<file path="config.mk">
export PLATFORM = asap7
export DESIGN_NAME = bin_to_bcd_serial_flat
export DESIGN_NICKNAME = d
export VERILOG_FILES = /design/src/rtl/bin_to_bcd_serial_if.sv /design/src/rtl/bin_to_bcd_serial.sv /design/src/flat_wrapper.sv
export SDC_FILE = /design/constraint.sdc
export NUM_CORES = 1
export LEC_CHECK = 0
export BUFFER_PORTS_ARGS = -buffer_cell BUFx2_ASAP7_75t_R
export CORE_UTILIZATION = 56
export CORNER = BC
export DETAILED_ROUTE_END_ITERATION = 12
export GPL_TIMING_DRIVEN = 0
export PLACE_DENSITY = 0.81
export SETUP_SLACK_MARGIN = 10.0
export SYNTH_ARGS = -nofsm -noshare
export SYNTH_HDL_FRONTEND = slang
export SYNTH_SLANG_ARGS = --single-unit
</file>
<file path="constraint.sdc">
# times in ps, capacitances in fF
create_clock -name clk -period 200 [get_ports clk]
set_input_delay 20 -clock clk [delete_from_list [all_inputs] [get_ports clk]]
set_output_delay 20 -clock clk [all_outputs]
set_load 0.5 [all_outputs]
</file>
<file path="src/rtl/bin_to_bcd_serial_if.sv">
// bin_to_bcd_serial_if: valid/ready bundle carrying words into and BCD results out of the converter
interface bin_to_bcd_serial_if #(parameter int BIN_W = 8, parameter int DIGITS = 3);
  logic in_valid, in_ready, out_valid, out_ready, overflow, busy;
  logic [BIN_W-1:0] bin_in;
  logic [4*DIGITS-1:0] bcd_out;
  modport master (output in_valid, bin_in, out_ready, input in_ready, out_valid, bcd_out, overflow, busy);
  modport slave (input in_valid, bin_in, out_ready, output in_ready, out_valid, bcd_out, overflow, busy);
endinterface

</file>
<file path="src/rtl/bin_to_bcd_serial.sv">
// bin_to_bcd_serial: one-bit-per-clock double-dabble binary to packed BCD converter
module bin_to_bcd_serial #(
  parameter int BIN_W = 8,
  parameter int DIGITS = 3
) (
  input logic clk,
  input logic rst_n,
  bin_to_bcd_serial_if.slave bus
);
  localparam int CW = $clog2(BIN_W + 1);
  localparam int BW = 4 * DIGITS;
  typedef enum logic [1:0] {IDLE, SHIFT, DONE} state_t;
  state_t state, state_nx;
  logic [BW-1:0] bcd, adj;
  logic [BIN_W-1:0] bin;
  logic [CW-1:0] cnt;
  logic ovf;
  // per-digit add-3 correction; no carry between digits, so each nibble wraps on its own
  for (genvar g = 0; g < DIGITS; g++) begin : g_adj
    assign adj[4*g +: 4] = (bcd[4*g +: 4] >= 4'd5) ? bcd[4*g +: 4] + 4'd3 : bcd[4*g +: 4];
  end
  // next-state: accept in IDLE, run BIN_W iterations, wait for the consumer in DONE
  always_comb begin
    state_nx = state;
    case (state)
      IDLE: state_nx = bus.in_valid ? SHIFT : IDLE;
      SHIFT: state_nx = (cnt == CW'(1)) ? DONE : SHIFT;
      DONE: state_nx = bus.out_ready ? IDLE : DONE;
      default: state_nx = IDLE;
    endcase
  end
  // state register plus datapath; the bit leaving the top digit is a carry past DIGITS, so it latches overflow
  always_ff @(posedge clk or negedge rst_n) begin
    if (!rst_n) begin
      state <= IDLE;
      bcd <= '0;
      bin <= '0;
      cnt <= '0;
      ovf <= 1'b0;
    end else begin
      state <= state_nx;
      if (state == IDLE && bus.in_valid) begin
        bin <= bus.bin_in;
        bcd <= '0;
        ovf <= 1'b0;
        cnt <= CW'(BIN_W);
      end else if (state == SHIFT) begin
        bcd <= {adj[BW-2:0], bin[BIN_W-1]};
        bin <= bin << 1;
        cnt <= cnt - 1'b1;
        ovf <= ovf | adj[BW-1];
      end
    end
  end
  assign bus.in_ready = (state == IDLE);
  assign bus.out_valid = (state == DONE);
  assign bus.busy = (state != IDLE);
  assign bus.bcd_out = bcd;
  assign bus.overflow = ovf;
endmodule

</file>
<file path="src/flat_wrapper.sv">
// flat-port wrapper written by rule: the top's interface ports become plain ports
module bin_to_bcd_serial_flat 
#(
  parameter int BIN_W = 8,
  parameter int DIGITS = 3
)
  (clk, rst_n, bus_in_valid, bus_bin_in, bus_out_ready, bus_in_ready, bus_out_valid, bus_bcd_out, bus_overflow, bus_busy);
  bin_to_bcd_serial_if #(.BIN_W(BIN_W), .DIGITS(DIGITS)) bus_i ();
  input logic clk;
  input logic rst_n;
  input wire logic [$bits(bus_i.in_valid)-1:0] bus_in_valid;
  input wire logic [$bits(bus_i.bin_in)-1:0] bus_bin_in;
  input wire logic [$bits(bus_i.out_ready)-1:0] bus_out_ready;
  output wire logic [$bits(bus_i.in_ready)-1:0] bus_in_ready;
  output wire logic [$bits(bus_i.out_valid)-1:0] bus_out_valid;
  output wire logic [$bits(bus_i.bcd_out)-1:0] bus_bcd_out;
  output wire logic [$bits(bus_i.overflow)-1:0] bus_overflow;
  output wire logic [$bits(bus_i.busy)-1:0] bus_busy;
  assign bus_i.in_valid = bus_in_valid;
  assign bus_i.bin_in = bus_bin_in;
  assign bus_i.out_ready = bus_out_ready;
  assign bus_in_ready = bus_i.in_ready;
  assign bus_out_valid = bus_i.out_valid;
  assign bus_bcd_out = bus_i.bcd_out;
  assign bus_overflow = bus_i.overflow;
  assign bus_busy = bus_i.busy;
  bin_to_bcd_serial #(.BIN_W(BIN_W), .DIGITS(DIGITS)) u_core (.clk(clk), .rst_n(rst_n), .bus(bus_i));
endmodule
</file>
; After elaboration in Yosys (flattened, before gate mapping)
; Cells that the tools add are included.
[word_totals]
register_bits = 27
latchBits = 0
ramBits = 0
mem_bits_ro = 0
out_inout_bits = 16
elab_cells = 35
mem_count = 0
[op_classes]
addsub = 4
multipliers = 0
div_mod_pow = 0
order_cmp = 3
eq_ne = 3
n_shift = 0
mux = 15
bitwise = 1
n_reduce_logical = 4
[op_table]
columns = operator, count
row1 = $mux W12, 2
row2 = $mux W4, 5
row3 = $mux W8, 2
row4 = $add A4 B2 Y4 const B, 3
row5 = $ge A4 B3 Y1 const B, 3
row6 = $pmux W2 S3, 1
row7 = $eq A4 B1 Y1 const B, 1
row8 = $mux W2, 2
row9 = $reduce_bool A2 Y1, 2
row10 = $sub A4 B1 Y4 const B, 1
row11 = $mux W1, 3
row12 = $eq A2 B1 Y1 const B, 1
row13 = $eq A2 B2 Y1 const B, 1
row14 = $logic_not A2 Y1, 1
row15 = $logic_and A1 B1 Y1, 1
row16 = $or A1 B1 Y1, 1

; Depth between registers and ports, before layout
; Gate-level depths: netlist of run 1.
[logic_depth]
word_depth = 5
depth_mapped = 5

; Worst setup path after synthesis of run 1
; Ideal clock, no wire load.
[synth_path]
path_type = register -> register
start = register u_core.state[0]
end = register u_core.cnt[3]
setup_ps = 14.6
arrival_time_ps = 141.9
required_ps = 185.4
setup_slack_ps = 43.5
stages_incl_launch_ff = 5
period_less_slack_ps = 156.5
path_cell_list = DFFASRHQNx1 > INVx5 > AND5x1 > XNOR2x1 > OR2x2
[synth_between]
elab_chain_len = 3
[synth_rtl]
columns = element, line_no
row1 = start: declaration, bin_to_bcd_serial.sv:13  ; state_t state, state_nx;
row2 = start signal: assignment, bin_to_bcd_serial.sv:41  ; state <= state_nx;
row3 = $logic_not A2 Y1, bin_to_bcd_serial.sv:42  ; if (state == IDLE && bus.in_valid) begin
row4 = $logic_and A1 B1 Y1, bin_to_bcd_serial.sv:42
row5 = $mux W4 or $reduce_bool A2 Y1 (tied branches), -
row6 = end signal: assignment, bin_to_bcd_serial.sv:46  ; cnt <= CW'(BIN_W);
row7 = end signal: assignment, bin_to_bcd_serial.sv:50  ; cnt <= cnt - 1'b1;
row8 = end: declaration, bin_to_bcd_serial.sv:16  ; logic [CW-1:0] cnt;
; Parallel ways exist; a longest one is shown, timed or not.
; A chain may end at the register's enable or synchronous reset.

; Worst setup path in the final report of run 1
[layout_path]
start = register u_core.state[0]
end = register u_core.bin[0]
[layout_between]
elab_chain_len = 3
[layout_rtl]
columns = element, line_no
row1 = $logic_not A2 Y1, bin_to_bcd_serial.sv:42
row2 = $logic_and A1 B1 Y1, bin_to_bcd_serial.sv:42
row3 = $mux W8 or $reduce_bool A2 Y1 (tied branches), -
row4 = end signal: assignment, bin_to_bcd_serial.sv:43  ; bin <= bus.bin_in;
row5 = end signal: assignment, bin_to_bcd_serial.sv:49  ; bin <= bin << 1;
row6 = end: declaration, bin_to_bcd_serial.sv:15  ; logic [BIN_W-1:0] bin;
; Parallel ways exist; a longest one is shown, timed or not.

==> results.md, run 1 <==
* Die area at 65.4 um^2
* Share of post-route cells with drive strength above 1 at 34.4%
* Port Buffers at 27
* Worst-path clk slew at 33 ps
* Final WL at 402 um
* R2r startpoint: u_core.state[0]
* Vias in the first global route at 1484
* Peak supply drop at 10.9 mV
* ANT cells at 0
* R2R Path End: u_core.bin[0]
* Initial DRC count at 26
* Drt pass-1 iters at 2
* Post-place setup slack at 34.2 ps
* Setup violators final at 0
* Worst skew pair latency at 38 ps
* Routed vias/inst at 6.18
* #FFs+latches synth at 27
* Fin cells at 253
* Number of instances in the placed design at 238
* CTS tree: done
* Ports at 28
* Post-route ant nets at 0
* Placer Congestion at 0.519
* Cells after Synth at 141
* Cell Area, Synth at 20.7 um^2
* Cells on worst reg2reg path at 5
* Worst-path fanout max at 10
* Core Rows at 22
* Final setup margin at 18.8 ps
* Nets@finish at 222
* CP endpoint: u_core.bin[0]
* Commonest non-fill, non-tap cells in the layout: 41 x BUFx2, 30 x INVx1, 27 x DFFASRHQNx1, 27 x TIEHIx1, 15 x AO21x1
* Max Buffers Root-to-Sink at 2
* Area growth syn-to-layout at 27.2%
* Max_slew headroom at 73.0%
* Crit Path Category: reg2reg
* Worst Setup End Kind: flip-flop
* Post-DR wirelength/cell at 1.59 um
* Worst Skew at 4.10 ps
* CP startpoint kind: flip-flop
* H-tree lvl count at 1
* Core Footprint at 35.9 um^2
* Starting Density at 57.7%
* Count of different cell masters after synthesis at 29
* Leak at 12.2 nW
* DPL Wire Length at 303 um
* Hold WC Path Type: in2async
* Max cap viols at 0
* DRC at 0
* Worst path arrival time at 207 ps
* Die H at 8.08 um
* Commonest non-fill, non-tap cell in the layout: BUFx2
* Critical Path RT at 226 ps
* Slew Limit Fails at 0
* Slew @ Worst Pin at 86.5 ps
* Post-synthesis sequential area ratio at 49.4%
* Via count at 1563
* Avg Cell Area, Syn at 0.147 um^2
* R2R setup slack at 19 ps
* Pin count of the biggest net entering global routing at 28
* Final hold viol count at 0
* Max Fclk at 5520 MHz
* Setup TNS at 0 ps
* Fin crit share at 90.6%
* WL M3 at 208 um
* Yosys Warn Count at 1
* First-pass GRT wire length at 665 um
* Fin crit period at 181 ps
* Global route overflow at 0
* Root Buffer: BUFx2
* Critical Path Max Stage Delay at 71 ps
* Unrepaired setup endpoints after global routing: false
* Outcome: complete, no violations
* Die width at 8.08 um
* GRT Total Usage at 7.99%
* Clock sink count at 27
* Cell Pwr Density at 41800 mW/mm^2
* CTS Buf Count at 3
* Crit. Startpoint: u_core.state[0]
* CTS resizes at 0
* M4 WL at 33 um
* Max stage delay cell, worst path: DFFASRHQNx1
* DRT M2 WL at 134 um
* CP cell instances: INVx5 > OAI21x1 > BUFx3 > AO32x1 > BUFx2
flip-flops by register name, summed over array words and instances (netlist names):
name                 count
u_core.bus.bcd_out      12
u_core.bin               8
u_core.cnt               4
u_core.bus.overflow      1
u_core.state             2
where the power goes:
part	switching (W)	internal (W)	leakage, nW	total (W)
clock network	0.0000604	0.0000547	0.359	0.000115
registers	0.0000930	0.000307	2.99	0.000400
logic	0.000269	0.000319	8.82	0.000588
cells by family after synthesis:
logic type,synth area share (%)
other cells,0.211
buf+inv,9.07
flops,49.4
simple gates,14.6
compound gates,23.6
xor+xnor,3.16
worst max-delay path, delay by kind of cell, from the launching register on:
kind | cells | cell delay (ps)
buffers and inverters | 3 | 52
AOI/OAI and AO/OA | 2 | 44
DFF | 1 | 71
worst min-delay path by stage:
| stage | from | endpoint | cells past startpoint |
|---|---|---|---|
| finish | rst_n | u_core.bus.bcd_out[7] | 2 |
| global placement | rst_n | u_core.state[0] | 1 |
| global route | rst_n | u_core.bus.bcd_out[7] | 2 |
| detailed placement | rst_n | u_core.state[0] | 1 |
| floorplan | rst_n | u_core.bin[0] | 0 |
| CTS | rst_n | u_core.state[0] | 2 |
cell usage after synthesis, drive strengths merged:
cell type | number | area share, %
INV | 31 | 6.8
DFFASRHQN | 27 | 49
AO21 | 15 | 6.3
NAND2 | 9 | 4.1
AO32 | 8 | 4.5
AND2 | 7 | 3.2
AO222 | 7 | 5.9
OR3 | 7 | 3.0
BUF | 4 | 2.3
XNOR2 | 4 | 3.2
OA21 | 3 | 1.5
OAI21 | 3 | 1.7
AND3 | 2 | 0.91
AND4 | 2 | 0.98
OA211 | 2 | 1.1
OAI22 | 2 | 1.4
OR4 | 2 | 0.98
AND5 | 1 | 0.56
AO22 | 1 | 0.63
AOI21 | 1 | 0.56
NOR2 | 1 | 0.42
OR2 | 1 | 0.42
TIEHI | 1 | 0.21
per-stage QoR:
stage,hold WS (ps),cell area [um^2],util [%],total power [W]
after floorplan,3.10,21.9,-,0.000870
after global placement,35.8,25.1,69.9,0.000970
after detailed placement,35.5,25.1,69.9,0.000985
after CTS,2.15,26.4,73.4,0.00110
after global routing,0.617,26.4,73.4,0.00114
final,1.99,26.4,73.4,0.00110
cell type report:
type,count,area [um^2]
sequential,27,10.2
fill,173,9.55
multi-input combinational,78,8.57
timing repair buffer,38,2.77
inverter,31,1.41
tap,44,1.28
tie,27,1.18
buffer,4,0.467
clock buffer,4,0.452
per-layer routing:
layer,global-route usage [%],part of all wire [%],up-vias
M5,4.36,6.2,0
M6,0,0,0
M1,-,-,598
M4,2.08,8.2,25
M2,15.9,33,827
M7,0,0,-
M3,16.7,52,113
what timing repair did:
item | in CTS | in global routing
hold buffers | 11 | 0
hold endpoints to repair | 36 | 0
setup buffers | 0 | 0
Note: power is estimated with default switching activity, not from simulation.
==> run 2: changes to the inputs <==
--- a/config.mk
+++ b/config.mk
@@ -6,11 +6,11 @@
 export NUM_CORES = 1
 export LEC_CHECK = 0
 export BUFFER_PORTS_ARGS = -buffer_cell BUFx2_ASAP7_75t_R
-export CORE_UTILIZATION = 56
+export CORE_UTILIZATION = 60
 export CORNER = BC
 export DETAILED_ROUTE_END_ITERATION = 12
 export GPL_TIMING_DRIVEN = 0
-export PLACE_DENSITY = 0.81
+export PLACE_DENSITY = 0.86
 export SETUP_SLACK_MARGIN = 10.0
 export SYNTH_ARGS = -nofsm -noshare
 export SYNTH_HDL_FRONTEND = slang
==> constraint.sdc (replaced) <==
# times in ps, capacitances in fF
create_clock -name clk -period 210 [get_ports clk]
set_input_delay 21 -clock clk [delete_from_list [all_inputs] [get_ports clk]]
set_output_delay 21 -clock clk [all_outputs]
set_load 0.5 [all_outputs]
==> run 2 against run 1 <==
Non-clock buffer count unchanged. Core utilization up 6.2 points. Sequential share of layout area rose by 0.086 points. Global-route usage is 0.99 points higher. Combinational power decreased by 4.1%. Cell count shrank 0.79%. Count of clock-buffer cells in the layout unchanged. Design area decreased by 0.22%. Maximum frequency about the same. Sequential power decreased by 5%. Flip-flop and latch count unchanged. Critical endpoint unchanged. Highest routed layer unchanged.
==> results.md, run 2 (same netlist as run 1, synthesis figures left out) <==
* Critical Path RT at 236 ps
* Cell family with most CP delay: flip-flops
* Nets@finish at 222
* Max stage delay cell, worst path: DFFASRHQNx1
* CTS Buf Count at 3
* Worst Hold Slack at 2.21 ps
* Post-DR wirelength/cell at 1.64 um
* ANT cells at 0
* Fin crit period at 181 ps
* DRC at 0
* Clock sink count at 27
* Worst-path clk slew at 33 ps
* Fillcell total at 160
* GRT Total Usage at 8.98%
* Worst Skew at 3.25 ps
* Max_slew headroom at 73.4%
* Root Buffer: BUFx2
* Max Fclk at 5520 MHz
* Setup TNS at 0 ps
* Peak supply drop at 25.8 mV
* Drt pass-1 iters at 3
* Leak at 12.2 nW
* Core Footprint at 33.1 um^2
* Post-route ant nets at 0
* Worst path arrival time at 207 ps
* CP bufs+invs at 3
* Die area at 62.1 um^2
* Die H at 7.88 um
* CTS resizes at 0
* Number of instances in the placed design at 236
* Fin cells at 251
* Commonest non-fill, non-tap cell in the layout: BUFx2
* Crit Path Category: reg2reg
* First-pass GRT wire length at 696 um
* Starting Density at 62.7%
* Pin count of the biggest net entering global routing at 28
* CP startpoint kind: flip-flop
* Postcts setup bufs at 0
* CTS tree: done
* Fin crit share at 86.3%
* Global route overflow at 0
* Unrepaired setup endpoints after global routing: false
* Max Buffers Root-to-Sink at 2
* Vias in the first global route at 1538
* Core Rows at 21
* CP cell instances: INVx5 > OAI21x1 > BUFx3 > AO32x1 > BUFx2
* Final WL at 412 um
* Hold WC Path Type: in2async
* Number of flip-flops in the largest register at 12
* H-tree lvl count at 1
* Area growth syn-to-layout at 26.9%
* Via count at 1578
* Die width at 7.88 um
* Critical Path Max Stage Delay at 71 ps
* Port Buffers at 27
* Max cap viols at 0
* Worst-path fanout max at 10
* Initial DRC count at 33
* Final core occ at 79.6%
* Slew Limit Fails at 0
* Cell Pwr Density at 40100 mW/mm^2
* Placer Congestion at 0.538
* DPL Wire Length at 312 um
* Share of post-route cells with drive strength above 1 at 34.4%
* Ports at 28
* Commonest non-fill, non-tap cells in the layout: 41 x BUFx2, 30 x INVx1, 27 x DFFASRHQNx1, 27 x TIEHIx1, 15 x AO21x1
* Final hold viol count at 0
* Slew @ Worst Pin at 85.2 ps
* Worst skew pair latency at 37 ps
* Hold_buf cts at 11
* Worst Setup End Kind: flip-flop
* Setup violators final at 0
* Routed vias/inst at 6.29
* Outcome: complete, no violations
-- run 2: final cells by class --
cell class	instances	area (um^2)	share of cell area [%]
sequential	27	10.2	38.9
multi-input combinational	78	8.57	32.6
timing repair buffer	38	2.77	10.5
inverter	31	1.41	5.37
tap	42	1.22	4.65
tie	27	1.18	4.49
buffer	4	0.467	1.77
clock buffer	4	0.452	1.72
-- run 2: path summary, 6_finish.rpt --
| kind | start | endpoint | slack [ps] | cells past startpoint |
|---|---|---|---|---|
| setup / recovery | u_core.state[0] | u_core.bin[0] | 29 | 5 |
| hold reg to reg | u_core.bus.overflow | u_core.bus.overflow | 40 | 1 |
| max in group asynchronous | rst_n | u_core.bin[6] | 187 | 2 |
| min in group clk | bus_bin_in[4] | u_core.bin[4] | 7 | 3 |
| hold / removal | rst_n | u_core.cnt[2] | 2 | 2 |
| setup reg to reg | u_core.state[0] | u_core.bin[0] | 29 | 5 |
-- run 2: routing by layer --
layer  global-route usage (%)  up-vias  routed length, um
M5                       2.31        0                 15
M7                          0        -                  0
M6                          0        0                  0
M1                          -      598                  -
M4                       2.15       22                 41
M2                       18.3      855                127
M3                       20.8      103                227
-- run 2: stage by stage --
| stage | power (W) | instance area [um^2] | worst slack (ps) |
|---|---|---|---|
| after global routing | 0.00109 | 26.3 | 25.9 |
| final | 0.00106 | 26.3 | 28.8 |
| after floorplan | 0.000829 | 21.9 | 53.5 |
| after global placement | 0.000923 | 25.1 | 48.0 |
| after CTS | 0.00105 | 26.3 | 32.7 |
| after detailed placement | 0.000941 | 25.1 | 46.8 |
-- run 2: worst reg2reg max path: cells and delay by family (launching register included) --
family / cells / stage delay (ps)
compound gates: 2 / 44
buf+inv: 3 / 54
flops: 1 / 71
-- run 2: where the power goes --
part | total [W] | switching [W] | internal, W
clock | 0.000110 | 0.0000581 | 0.0000521
combinational | 0.000564 | 0.000260 | 0.000304
sequential | 0.000381 | 0.0000890 | 0.000292
